`src/rtl/bus_arbiter_if.sv`:
```
// Bundle of requester-side and downstream-side signals for bus_arbiter.
// The slave modport is the arbiter's view; master is the view of whatever drives it.
interface bus_arbiter_if #(
    parameter int unsigned XLEN      = 32,
    parameter int unsigned BUS_WIDTH = 32,
    parameter int unsigned ACC_W     = 2
);
    logic [XLEN-1:0]      m0_addr,  m1_addr;
    logic                 m0_w_rb,  m1_w_rb;
    logic [ACC_W-1:0]     m0_acc,   m1_acc;
    logic [BUS_WIDTH-1:0] m0_wdata, m1_wdata;
    logic                 m0_req,   m1_req;
    logic                 m0_resp,  m1_resp;
    logic [BUS_WIDTH-1:0] m0_rdata, m1_rdata;
    logic                 m0_fault, m1_fault;

    logic [XLEN-1:0]      s_addr;
    logic                 s_w_rb;
    logic [ACC_W-1:0]     s_acc;
    logic [BUS_WIDTH-1:0] s_wdata;
    logic                 s_req;
    logic                 s_resp;
    logic [BUS_WIDTH-1:0] s_rdata;
    logic                 s_fault;

    modport slave (
        input  m0_addr, m1_addr, m0_w_rb, m1_w_rb, m0_acc, m1_acc,
        input  m0_wdata, m1_wdata, m0_req, m1_req,
        output m0_resp, m1_resp, m0_rdata, m1_rdata, m0_fault, m1_fault,
        output s_addr, s_w_rb, s_acc, s_wdata, s_req,
        input  s_resp, s_rdata, s_fault
    );

    modport master (
        output m0_addr, m1_addr, m0_w_rb, m1_w_rb, m0_acc, m1_acc,
        output m0_wdata, m1_wdata, m0_req, m1_req,
        input  m0_resp, m1_resp, m0_rdata, m1_rdata, m0_fault, m1_fault,
        input  s_addr, s_w_rb, s_acc, s_wdata, s_req,
        output s_resp, s_rdata, s_fault
    );
endinterface

```
`src/rtl/bus_arbiter.sv`:
```
// Two-master round-robin arbiter onto one downstream port, one transaction in flight.
// Optional WAIT watchdog enabled by defining BUS_ARB_TIMEOUT_EN.
module bus_arbiter #(
    parameter int unsigned XLEN           = 32,
    parameter int unsigned BUS_WIDTH      = 32,
    parameter int unsigned ACC_W          = 2,
    parameter int unsigned TIMEOUT_CYCLES = 255
) (
    input  logic          clk,
    input  logic          rst,
    bus_arbiter_if.slave  bus
);
    typedef enum logic [1:0] {
        ST_IDLE  = 2'd0,
        ST_ISSUE = 2'd1,
        ST_WAIT  = 2'd2
    } state_t;

    state_t               r_state, w_state_nxt;
    logic                 r_grant;
    logic                 r_s_req;
    logic [XLEN-1:0]      r_s_addr;
    logic                 r_s_w_rb;
    logic [ACC_W-1:0]     r_s_acc;
    logic [BUS_WIDTH-1:0] r_s_wdata;
    logic                 r_m0_resp, r_m1_resp;
    logic                 r_m0_fault, r_m1_fault;
    logic [BUS_WIDTH-1:0] r_m0_rdata, r_m1_rdata;

    logic w_req0, w_req1, w_pick, w_issue, w_done, w_timeout_hit, w_tout;

    if (TIMEOUT_CYCLES == 0) begin : g_bad_timeout
        $error("bus_arbiter: TIMEOUT_CYCLES must be nonzero");
    end

    // A master pulsing resp this cycle is masked so its held req is not reissued.
    assign w_req0 = bus.m0_req & ~r_m0_resp;
    assign w_req1 = bus.m1_req & ~r_m1_resp;
    assign w_pick = (w_req0 & w_req1) ? ~r_grant : w_req1;

`ifdef BUS_ARB_TIMEOUT_EN
    localparam int unsigned CNT_W = $clog2(TIMEOUT_CYCLES + 1);
    logic [CNT_W-1:0] r_wait_cnt;

    always_ff @(posedge clk or posedge rst) begin
        if (rst)                    r_wait_cnt <= '0;
        else if (r_state != ST_WAIT) r_wait_cnt <= '0;
        else                        r_wait_cnt <= r_wait_cnt + CNT_W'(1);
    end

    assign w_timeout_hit = (r_state == ST_WAIT) &&
                           (r_wait_cnt == CNT_W'(TIMEOUT_CYCLES - 1));
`else
    assign w_timeout_hit = 1'b0;
`endif

    assign w_tout = w_timeout_hit & ~bus.s_resp;

    always_ff @(posedge clk or posedge rst) begin
        if (rst) r_state <= ST_IDLE;
        else     r_state <= w_state_nxt;
    end

    always_comb begin
        w_state_nxt = r_state;
        w_issue     = 1'b0;
        w_done      = 1'b0;
        unique case (r_state)
            ST_IDLE: begin
                if (w_req0 | w_req1) begin
                    w_issue     = 1'b1;
                    w_state_nxt = ST_ISSUE;
                end
            end
            ST_ISSUE: w_state_nxt = ST_WAIT;
            ST_WAIT: begin
                if (bus.s_resp | w_timeout_hit) begin
                    w_done      = 1'b1;
                    w_state_nxt = ST_IDLE;
                end
            end
            default: w_state_nxt = ST_IDLE;
        endcase
    end

    // Grant pointer doubles as the last-grant record; reset favours m0 on the first tie.
    always_ff @(posedge clk or posedge rst) begin
        if (rst) begin
            r_grant    <= 1'b1;
            r_s_req    <= 1'b0;
            r_s_addr   <= '0;
            r_s_w_rb   <= 1'b0;
            r_s_acc    <= '0;
            r_s_wdata  <= '0;
            r_m0_resp  <= 1'b0;
            r_m1_resp  <= 1'b0;
            r_m0_fault <= 1'b0;
            r_m1_fault <= 1'b0;
            r_m0_rdata <= '0;
            r_m1_rdata <= '0;
        end else begin
            r_s_req    <= w_issue;
            r_m0_resp  <= w_done & ~r_grant;
            r_m1_resp  <= w_done &  r_grant;
            r_m0_fault <= w_done & ~r_grant & (w_tout | bus.s_fault);
            r_m1_fault <= w_done &  r_grant & (w_tout | bus.s_fault);
            r_m0_rdata <= (w_done && !r_grant && !w_tout) ? bus.s_rdata : '0;
            r_m1_rdata <= (w_done &&  r_grant && !w_tout) ? bus.s_rdata : '0;
            if (w_issue) begin
                r_grant <= w_pick;
                if (w_pick) begin
                    r_s_addr  <= bus.m1_addr;
                    r_s_w_rb  <= bus.m1_w_rb;
                    r_s_acc   <= bus.m1_acc;
                    r_s_wdata <= bus.m1_wdata;
                end else begin
                    r_s_addr  <= bus.m0_addr;
                    r_s_w_rb  <= bus.m0_w_rb;
                    r_s_acc   <= bus.m0_acc;
                    r_s_wdata <= bus.m0_wdata;
                end
            end
        end
    end

    assign bus.s_req    = r_s_req;
    assign bus.s_addr   = r_s_addr;
    assign bus.s_w_rb   = r_s_w_rb;
    assign bus.s_acc    = r_s_acc;
    assign bus.s_wdata  = r_s_wdata;
    assign bus.m0_resp  = r_m0_resp;
    assign bus.m1_resp  = r_m1_resp;
    assign bus.m0_fault = r_m0_fault;
    assign bus.m1_fault = r_m1_fault;
    assign bus.m0_rdata = r_m0_rdata;
    assign bus.m1_rdata = r_m1_rdata;
endmodule
```
`src/flat_wrapper.sv`:
```
// flat-port wrapper written by rule: the top's interface ports become plain ports
module bus_arbiter_flat 
#(
    parameter int unsigned XLEN           = 32,
    parameter int unsigned BUS_WIDTH      = 32,
    parameter int unsigned ACC_W          = 2,
    parameter int unsigned TIMEOUT_CYCLES = 255
)
  (clk, rst, bus_m0_addr, bus_m1_addr, bus_m0_w_rb, bus_m1_w_rb, bus_m0_acc, bus_m1_acc, bus_m0_wdata, bus_m1_wdata, bus_m0_req, bus_m1_req, bus_m0_resp, bus_m1_resp, bus_m0_rdata, bus_m1_rdata, bus_m0_fault, bus_m1_fault, bus_s_addr, bus_s_w_rb, bus_s_acc, bus_s_wdata, bus_s_req, bus_s_resp, bus_s_rdata, bus_s_fault);
  bus_arbiter_if #(.XLEN(XLEN), .BUS_WIDTH(BUS_WIDTH), .ACC_W(ACC_W)) bus_i ();
  input  logic clk;
  input  logic rst;
  input wire logic [$bits(bus_i.m0_addr)-1:0] bus_m0_addr;
  input wire logic [$bits(bus_i.m1_addr)-1:0] bus_m1_addr;
  input wire logic [$bits(bus_i.m0_w_rb)-1:0] bus_m0_w_rb;
  input wire logic [$bits(bus_i.m1_w_rb)-1:0] bus_m1_w_rb;
  input wire logic [$bits(bus_i.m0_acc)-1:0] bus_m0_acc;
  input wire logic [$bits(bus_i.m1_acc)-1:0] bus_m1_acc;
  input wire logic [$bits(bus_i.m0_wdata)-1:0] bus_m0_wdata;
  input wire logic [$bits(bus_i.m1_wdata)-1:0] bus_m1_wdata;
  input wire logic [$bits(bus_i.m0_req)-1:0] bus_m0_req;
  input wire logic [$bits(bus_i.m1_req)-1:0] bus_m1_req;
  output wire logic [$bits(bus_i.m0_resp)-1:0] bus_m0_resp;
  output wire logic [$bits(bus_i.m1_resp)-1:0] bus_m1_resp;
  output wire logic [$bits(bus_i.m0_rdata)-1:0] bus_m0_rdata;
  output wire logic [$bits(bus_i.m1_rdata)-1:0] bus_m1_rdata;
  output wire logic [$bits(bus_i.m0_fault)-1:0] bus_m0_fault;
  output wire logic [$bits(bus_i.m1_fault)-1:0] bus_m1_fault;
  output wire logic [$bits(bus_i.s_addr)-1:0] bus_s_addr;
  output wire logic [$bits(bus_i.s_w_rb)-1:0] bus_s_w_rb;
  output wire logic [$bits(bus_i.s_acc)-1:0] bus_s_acc;
  output wire logic [$bits(bus_i.s_wdata)-1:0] bus_s_wdata;
  output wire logic [$bits(bus_i.s_req)-1:0] bus_s_req;
  input wire logic [$bits(bus_i.s_resp)-1:0] bus_s_resp;
  input wire logic [$bits(bus_i.s_rdata)-1:0] bus_s_rdata;
  input wire logic [$bits(bus_i.s_fault)-1:0] bus_s_fault;
  assign bus_i.m0_addr = bus_m0_addr;
  assign bus_i.m1_addr = bus_m1_addr;
  assign bus_i.m0_w_rb = bus_m0_w_rb;
  assign bus_i.m1_w_rb = bus_m1_w_rb;
  assign bus_i.m0_acc = bus_m0_acc;
  assign bus_i.m1_acc = bus_m1_acc;
  assign bus_i.m0_wdata = bus_m0_wdata;
  assign bus_i.m1_wdata = bus_m1_wdata;
  assign bus_i.m0_req = bus_m0_req;
  assign bus_i.m1_req = bus_m1_req;
  assign bus_m0_resp = bus_i.m0_resp;
  assign bus_m1_resp = bus_i.m1_resp;
  assign bus_m0_rdata = bus_i.m0_rdata;
  assign bus_m1_rdata = bus_i.m1_rdata;
  assign bus_m0_fault = bus_i.m0_fault;
  assign bus_m1_fault = bus_i.m1_fault;
  assign bus_s_addr = bus_i.s_addr;
  assign bus_s_w_rb = bus_i.s_w_rb;
  assign bus_s_acc = bus_i.s_acc;
  assign bus_s_wdata = bus_i.s_wdata;
  assign bus_s_req = bus_i.s_req;
  assign bus_i.s_resp = bus_s_resp;
  assign bus_i.s_rdata = bus_s_rdata;
  assign bus_i.s_fault = bus_s_fault;
  bus_arbiter #(.XLEN(XLEN), .BUS_WIDTH(BUS_WIDTH), .ACC_W(ACC_W), .TIMEOUT_CYCLES(TIMEOUT_CYCLES)) u_core (.clk(clk), .rst(rst), .bus(bus_i));
endmodule
```
`config.mk`:
```
export PLATFORM = ihp-sg13g2
export DESIGN_NAME = bus_arbiter_flat
export DESIGN_NICKNAME = d
export VERILOG_FILES = /design/src/rtl/bus_arbiter_if.sv /design/src/rtl/bus_arbiter.sv /design/src/flat_wrapper.sv
export SDC_FILE = /design/constraint.sdc
export NUM_CORES = 1
export LEC_CHECK = 0
export BUFFER_PORTS_ARGS = -buffer_cell sg13g2_buf_1
export CAP_MARGIN = 15
export CORE_ASPECT_RATIO = 0.75
export CORE_MARGIN = 18
export CORE_UTILIZATION = 51
export DETAILED_ROUTE_END_ITERATION = 8
export GPL_ROUTABILITY_DRIVEN = 0
export HOLD_SLACK_MARGIN = 0.08
export PLACE_DENSITY = 0.95
export SETUP_SLACK_MARGIN = 0.4
export SLEW_MARGIN = 5
export SYNTH_ARGS = -nofsm -noshare
export SYNTH_HDL_FRONTEND = slang
export SYNTH_SLANG_ARGS = --single-unit
```
`constraint.sdc`:
```
create_clock -name clk -period 8.52 [get_ports clk]
set_clock_uncertainty 0.1 [all_clocks]
set_input_delay 0.852 -clock clk [delete_from_list [all_inputs] [get_ports clk]]
set_output_delay 0.852 -clock clk [all_outputs]
set_load 0.05 [all_outputs]
```
# == Yosys cells after proc, flatten, opt, wreduce, memory -nomap -nowiden ==
# Cells that the tools add are included.
# word_totals
word_cells,47
inputBits,172
reg_bits,139
# op_classes
muxes,14
n_bitwise,11
n_eq_ne,4
reduce_logical,5
# ops
operator,n
32-bit 2-to-1 mux,4
1-bit AND,7
1-bit 2-to-1 mux,6
2-bit 2-to-1 mux,3
2-bit one-hot mux with 3 select lines,1
1-bit NOT,3
2-bit by 1-bit == test with 1-bit output (second input constant),1
2-bit == test (second input constant),1
1-bit logical AND,2
2-bit logical NOT,1
2-bit by 1-bit != test with 1-bit output (second input constant),1
2-bit != test (second input constant),1
2-bit AND reduction,1
1-bit logical NOT,1
1-bit bitwise OR,1

# == Logic depth before layout (Yosys ltp) ==
# Gate-level depths: netlist of run 1.
# logic_depth
depth_word,5
mapped_depth,7
depth_no_buf,4

# == Worst setup path before layout of run 1 ==
# No wires, ideal clock.
# synth_timing
path_kind,in2reg
startpoint,in bus_m0_req
endpoint,reg u_core.r_s_wdata[20] (netlist: u_core.bus.s_wdata[20])
arrival_time_ns,1.518
t_required_ns,8.297
cell_stages,7
setup_time_ns,0.123
setup_slack_ns,6.778
n_path_buf,3
cell_sequence,nand2b_1 o21ai_1 buf_2 buf_8 buf_8 mux2_1 mux2_1
# synth_between
elab_chain_len,4
elab_cells_between_ends,7
# synth_lines
element,line,text
start: declaration,flat_wrapper.sv:21,input wire logic [$bits(bus_i.m0_req)-1:0] bus_m0_req;
1-bit AND (*),bus_arbiter.sv:37,assign w_req0 = bus.m0_req & ~r_m0_resp;
1-bit AND or 1-bit bitwise OR (tied branches),"bus_arbiter.sv:39, bus_arbiter.sv:70",
"1-bit 2-to-1 mux, on equally long branches","bus_arbiter.sv:39, bus_arbiter.sv:70",
32-bit 2-to-1 mux or 1-bit 2-to-1 mux (tied branches),"bus_arbiter.sv:111, bus_arbiter.sv:68",
end signal: assignment,bus_arbiter.sv:115,r_s_wdata <= bus.m1_wdata;
end signal: assignment,bus_arbiter.sv:120,r_s_wdata <= bus.m0_wdata;
end: declaration,bus_arbiter.sv:25,logic [BUS_WIDTH-1:0] r_s_wdata;
# Mark *: on every way between the ends. The rest lies on a longest branch, timed or not.
# A chain may end at the register's enable or synchronous reset.

# == Worst setup path after layout of run 1 ==
# layout_timing
startpoint,in bus_m0_req
endpoint,reg u_core.r_s_addr[26] (netlist: u_core.bus.s_addr[26])
# layout_between
elab_chain_len,4
elab_cells_between_ends,7
# layout_lines
element,line,text
1-bit AND (*),bus_arbiter.sv:37,
1-bit AND or 1-bit bitwise OR (tied branches),"bus_arbiter.sv:39, bus_arbiter.sv:70",
"1-bit 2-to-1 mux, on equally long branches","bus_arbiter.sv:39, bus_arbiter.sv:70",
32-bit 2-to-1 mux or 1-bit 2-to-1 mux (tied branches),"bus_arbiter.sv:111, bus_arbiter.sv:68",
end signal: assignment,bus_arbiter.sv:112,r_s_addr <= bus.m1_addr;
end signal: assignment,bus_arbiter.sv:117,r_s_addr <= bus.m0_addr;
end: declaration,bus_arbiter.sv:22,logic [XLEN-1:0] r_s_addr;
# Marked as above.

==> results of run 1 <==
-- synthesized netlist by cell type (2+ instances only) --
master / count
nand2b_1: 3
buf_1: 6
buf_8: 5
buf_2: 9
mux2_1: 134
dfrbpq_1: 139
inv_1: 4
and2_1: 66
nor3_2: 2
o21ai_1: 3
nor2_1: 2
-- worst max-delay path: cells and delay by family --
family / cells / cell delay, ns
simple gates: 1 / 0.06
buf+inv: 5 / 1.06
compound gates: 1 / 0.32
mux: 2 / 0.34
-- power by group through the flow --
stage | Sequential [mW] | Combinational [mW] | Clock [mW]
6_report | 1.22 | 0.777 | 0.791
5_1_grt | 1.23 | 0.819 | 0.833
4_1_cts | 1.22 | 0.784 | 0.796
3_5_place_dp | 1.22 | 0.779 | 0
3_3_place_gp | 1.22 | 0.762 | 0
2_1_floorplan | 1.53 | 0.296 | 0
-- metal layers --
metal	routed length, um	share of wire, %	vias up	GRT usage [%]
Metal2	14200	56	2013	27.1
Metal4	306	1.2	0	0.0411
Metal3	10900	43	44	16.3
Metal5	0	0	-	0
Metal1	-	-	2193	-
-- cells by family (layout without fill, tap and decap cells) --
logic type | count (synthesis) | count (layout) | share of synthesized area, %
multiplexers | 134 | 134 | 23.7
flip-flops | 139 | 139 | 66.4
buffers and inverters | 26 | 422 | 2.79
AND/OR/NAND/NOR | 75 | 75 | 6.77
AO/OA/AOI/OAI | 4 | 4 | 0.354
-- flip-flops by register name, summed over array words and instances (netlist names) --
signal	count
u_core.bus.s_addr	32
u_core.bus.m0_fault	1
u_core.bus.s_acc	2
u_core.bus.s_w_rb	1
u_core.r_state	2
u_core.bus.m1_resp	1
u_core.bus.m0_resp	1
u_core.bus.m1_fault	1
u_core.r_grant	1
u_core.bus.m0_rdata	32
u_core.bus.s_req	1
u_core.bus.m1_rdata	32
u_core.bus.s_wdata	32
-- stage by stage --
step	cell area, um^2	utilization [%]	setup WS, ns	instances	hold WS (ns)
CTS	14200	71.7	5.98	774	0.203
global route	14200	71.7	5.84	774	0.220
finish	14200	71.7	6.03	774	0.203
detailed placement	12600	63.8	5.61	714	0.196
floorplan	10300	-	4.99	378	0.176
global placement	12600	63.8	5.74	714	0.188
-- worst max path at each step --
stage / start / slack, ns / to
2_1_floorplan: rst / 4.99 / u_core.bus.m0_fault$_DFF_PP0_
3_3_place_gp: bus_m0_req / 5.74 / u_core.bus.s_wdata[14]$_DFFE_PP0P_
3_5_place_dp: bus_m0_req / 5.61 / u_core.bus.s_addr[26]$_DFFE_PP0P_
5_1_grt: bus_m0_req / 5.84 / u_core.bus.s_wdata[0]$_DFFE_PP0P_
4_1_cts: bus_m0_req / 5.98 / u_core.bus.s_addr[26]$_DFFE_PP0P_
6_report: bus_m0_req / 6.03 / u_core.bus.s_addr[26]$_DFFE_PP0P_
-- final cells by class --
| type | count | area (um^2) | share of cell area [%] |
|---|---|---|---|
| sequential | 139 | 6810 | 48.1 |
| multi-input combinational | 213 | 3160 | 22.3 |
| timing repair buffer | 357 | 2590 | 18.3 |
| clock buffer | 49 | 1500 | 10.6 |
| clock inverter | 11 | 59.9 | 0.423 |
| inverter | 5 | 29.0 | 0.205 |
==> results.yml, run 1 <==
outcome:
  violations: "max-fanout violations"
  run_status: "finished with violations"
timing:
  drv_fanout: 1
  hold_viol_final: 0
  slew_headroom_pct: 84.5
  drv_slew: 0
  rsz0062_at_grt: "false"
  fin_crit_ns: 2.49
  fin_crit_sh_pct: 29.2
  tightest_slew_ns: 0.390
  finalSetupTns_ns: 0
  setup-violations-final: 0
  fmax_mhz: 401
grt:
  overflow: 0
  grt_pass1_vias: 4699
  grt_pass1_wl_um: 37900
  track_usage_pct: 10.6
  grt_start_max_net_pins: 17
  antenna_found_initial: 0
clock_tree:
  cts_tree: "built"
  cts_buffer_depth: 3
  cts_buffers: 49
  clkSinkCount: 139
  path_clk_slew_ns: 0.02
  htree_num_levels: 5
  ctsResizeCount: 0
  clk_latency_ns: 0.36
  post-cts-setup-buffers: 0
  cts_hold_buffers: 0
  root_buffer: "buf_8"
pwr:
  intPower_mw: 1.99
  totalPowerFinal_mw: 2.79
  swShare_pct: 28.6
  p_switching_mw: 0.798
  p_leak_nw: 471
  p_clk_share_pct: 28.4
  power.density_nw_per_um2: 197
  ir_worst_vdd_v: 0.00201
  pwr-share-comb_pct: 27.9
  seqPwrFrac_pct: 43.7
critical_path:
  reg2reg_to: "u_core.bus.s_addr[26]$_DFFE_PP0P_"
  cp-start-kind: "primary input"
  end_kind: "flip-flop"
  slowest_delay_ns: 0.32
  reg2reg_depth: 8
  cp.required_ns: 8.66
  worst_path_most_repeated_cell: "buf_1"
  crit_slowest_cell: "o21ai_1"
  crit_chain: "buf_1, nand2b_1, o21ai_1, buf_1, buf_1, buf_1, buf_1, mux2_1, mux2_1"
  reg2reg_slack_ns: 6.39
  critPathKind: "in -> reg"
  r2r_start: "u_core.bus.m0_resp$_DFF_PP0_"
  arrival_ns: 2.63
  crit_path_max_fanout: 8
min_path:
  min_to: "u_core.r_state[1]$_DFFE_PP0P_"
  hold_class: "reg -> reg"
  min_path_cells: 2
  hp-start: "u_core.r_state[0]$_DFFE_PP0P_"
drt:
  wl_per_cell_um: 32.9
  drt-total-wl_um: 25400
  first_iter_violations: 240
  drc_errors: 0
  num_vias: 4250
  viasPerCell: 5.49
  drtAntennaViolNets: 0
  dr.pass1.iters: 4
synthesis:
  syn_inst: 378
  yosysTopAreaCell: "dfrbpq_1"
  synth_ff_type: "dfrbpq_1"
  seq_area_frac_synth_pct: 66.4
  synth_nets: 550
  syn_avg_cell_area_um2: 27.1
  synth_top_cell_area_share_pct: 66.4
  syn_area_um2: 10300
  ys_ff_latch: 139
  synth_area_leaders: "dfrbpq_1 (66%), mux2_1 (24%), and2_1 (5.8%)"
  ys_warn_count: 1
  synthDistinctLibCells: 16
finish:
  final_nets: 937
  final_cell_mix: "buf_1 (357), dfrbpq_1 (139), mux2_1 (134)"
  fill_cells: 807
  layout_commonest_cell: "buf_1"
  diodes: 0
  area_growth_pct: 38.0
  drive_above_1_share_pct: 6.85
die:
  start_util_pct: 52.0
  die_w_um: 200
  die_area_um2: 31700
  core_region_area_um2: 19700
  top_level_ports: 308
  num_rows: 32
  die_y_um: 159
  tap_cells: 0
placed_design:
  dpl.hpwl_um: 20500
  io_buffers: 307
flow_run:
  max_cap_viol_count: 0
Power figures use the tool's default switching activity.
==> inputs of run 2 (changes only) <==
--- a/config.mk
+++ b/config.mk
@@ -9,11 +9,11 @@
 export CAP_MARGIN = 15
 export CORE_ASPECT_RATIO = 0.75
 export CORE_MARGIN = 18
-export CORE_UTILIZATION = 51
+export CORE_UTILIZATION = 47
 export DETAILED_ROUTE_END_ITERATION = 8
 export GPL_ROUTABILITY_DRIVEN = 0
 export HOLD_SLACK_MARGIN = 0.08
-export PLACE_DENSITY = 0.95
+export PLACE_DENSITY = 0.94
 export SETUP_SLACK_MARGIN = 0.4
 export SLEW_MARGIN = 5
 export SYNTH_ARGS = -nofsm -noshare
==> constraint.sdc (replaced) <==
create_clock -name clk -period 2.6 [get_ports clk]
set_clock_uncertainty 0.1 [all_clocks]
set_input_delay 0.26 -clock clk [delete_from_list [all_inputs] [get_ports clk]]
set_output_delay 0.26 -clock clk [all_outputs]
set_load 0.05 [all_outputs]
==> run 2 against run 1 <==
Net effect: the flow still finishes with violations (max-fanout violations); utilization is 5.1 points higher; sequential share of layout area is 6.3 points lower; critical endpoint is now u_core.bus.s_addr[11]$_DFFE_PP0P_; non-clock buffer count is 131 higher; via count is 17% higher; largest cell class unchanged; die area is 6.8% higher; global-route usage is 1.7 points higher; design area is 15% higher.
==> results.yml, run 2 (synthesis gave the netlist of run 1 again) <==
placed_design:
  io_buffers: 307
  dpl.hpwl_um: 20400
  dp.cells: 722
drt:
  drt-total-wl_um: 31400
  metal2Wirelength_um: 18000
  first_iter_violations: 302
  wl_metal3_um: 12200
  wl_per_cell_um: 34.7
  drc_errors: 0
  highest_layer: "Metal4"
  dr.pass1.iters: 4
  viasPerCell: 5.49
  drtAntennaViolNets: 0
  dr_wl_metal4_um: 1180
  num_vias: 4966
critical_path:
  reg2reg_depth: 7
  cp.required_ns: 2.74
  crit_path_max_fanout: 8
  crit_chain: "nand2b_1, o21ai_1, buf_8, buf_2, mux2_1, dlygate4sd3_1, mux2_1"
  r2r_start: "u_core.bus.m0_resp$_DFF_PP0_"
  arrival_ns: 2.12
  cp-start-kind: "flip-flop"
  end_kind: "flip-flop"
  reg2reg_slack_ns: 0.63
  crit_slowest_cell: "dlygate4sd3_1"
  endpoint: "u_core.bus.s_addr[11]$_DFFE_PP0P_"
  slowest_delay_ns: 0.40
  critPathKind: "reg -> reg"
  worst_path_most_repeated_cell: "mux2_1"
  reg2reg_to: "u_core.bus.s_addr[11]$_DFFE_PP0P_"
  cp-startpoint: "u_core.bus.m0_resp$_DFF_PP0_"
timing:
  drv_slew: 0
  fin_crit_sh_pct: 75.9
  hold_viol_final: 0
  drv_fanout: 1
  slew_headroom_pct: 81.0
  finalSetupTns_ns: 0
  tightest_slew_ns: 0.476
  fin_crit_ns: 1.97
  rsz0062_at_grt: "false"
  hold_ws_ns: 0.0923
  setup-violations-final: 0
  fmax_mhz: 506
pwr:
  power.density_nw_per_um2: 580
  ir_worst_vdd_v: 0.00570
  p_leak_nw: 482
die:
  tap_cells: 0
  die_w_um: 207
  start_util_pct: 48.4
  num_rows: 33
  core_region_area_um2: 21200
  die_y_um: 164
  top_level_ports: 308
  die_area_um2: 33900
clock_tree:
  cts_buffer_depth: 3
  htree_num_levels: 5
  path_clk_slew_ns: 0.02
  clk_latency_ns: 0.36
  cts_buffers: 49
  root_buffer: "buf_8"
  clkSinkCount: 139
  cts_tree: "built"
min_path:
  min_path_cells: 3
  hold_class: "in -> reg"
finish:
  layout_commonest_cell: "buf_1"
  utilization_pct: 76.8
  final_nets: 1068
  fill_cells: 749
  area_growth_pct: 58.7
  diodes: 0
  drive_above_1_share_pct: 7.18
  final_cell_mix: "buf_1 (354), dfrbpq_1 (139), mux2_1 (134)"
  stdcell_count: 905
grt:
  antenna_found_initial: 0
  grt_pass1_wl_um: 45200
  grt_pass1_vias: 5325
  track_usage_pct: 12.3
  grt_start_max_net_pins: 17
  overflow: 0
outcome:
  run_status: "finished with violations"
  violations: "max-fanout violations"
flow_run:
  max_cap_viol_count: 0
[run 2: repair_timing]
| action | 4_1_cts | 5_1_grt |
|---|---|---|
| gates resized for setup | 0 | 0 |
| hold buffers | 117 | 6 |
| hold endpoints to repair | 116 | 4 |
| setup buffers | 0 | 0 |
[run 2: area by class of cell]
class | instances | area (um^2) | area share, %
clock inverters | 11 | 59.9 | 0.368
clock buffers | 49 | 1500 | 9.24
flip-flops and latches | 139 | 6810 | 41.8
repair buffers | 488 | 4720 | 29.0
inverters | 5 | 30.8 | 0.189
multi-input cells | 213 | 3160 | 19.4
[run 2: how the worst min path moves through the flow]
stage,startpoint,end,slack (ns)
2_1_floorplan,u_core.r_state[0]$_DFFE_PP0P_,u_core.r_state[1]$_DFFE_PP0P_,0.18
3_3_place_gp,u_core.r_state[0]$_DFFE_PP0P_,u_core.r_state[1]$_DFFE_PP0P_,0.19
3_5_place_dp,u_core.r_state[0]$_DFFE_PP0P_,u_core.r_state[1]$_DFFE_PP0P_,0.19
4_1_cts,bus_m0_wdata[6],u_core.bus.s_wdata[6]$_DFFE_PP0P_,0.08
5_1_grt,bus_m1_wdata[22],u_core.bus.s_wdata[22]$_DFFE_PP0P_,0.08
6_report,bus_m0_addr[23],u_core.bus.s_addr[23]$_DFFE_PP0P_,0.09
[run 2: worst max-delay path, delay by kind of cell (launching register included)]
family                 cells  cell delay, ns
muxes                      2            0.33
buffers and inverters      3            0.76
AOI/OAI and AO/OA          1            0.38
and+or+nand+nor            1            0.09
DFF                        1            0.18
[run 2: where the power goes]
group / total (mW) / switching [mW] / internal [mW]
Sequential: 4.00 / 0.213 / 3.79
Combinational: 2.83 / 1.74 / 1.09
Clock: 2.61 / 0.775 / 1.83
Total: 9.44 / 2.73 / 6.71
[run 2: metal layers]
layer | track usage, % | vias up
Metal1 | - | 2457
Metal2 | 33.5 | 2369
Metal3 | 16.8 | 140
Metal4 | 1.02 | 0
Metal5 | 0 | -
[run 2: per-stage QoR]
stage          total power, mW  worst slack (ns)  cell area [um^2]
2_1_floorplan             5.96             0.820             10300
3_3_place_gp              6.54              1.00             12700
3_5_place_dp              6.60             0.891             12700
4_1_cts                   9.38             0.656             16200
5_1_grt                   9.75             0.525             16300
6_report                  9.44             0.625             16300
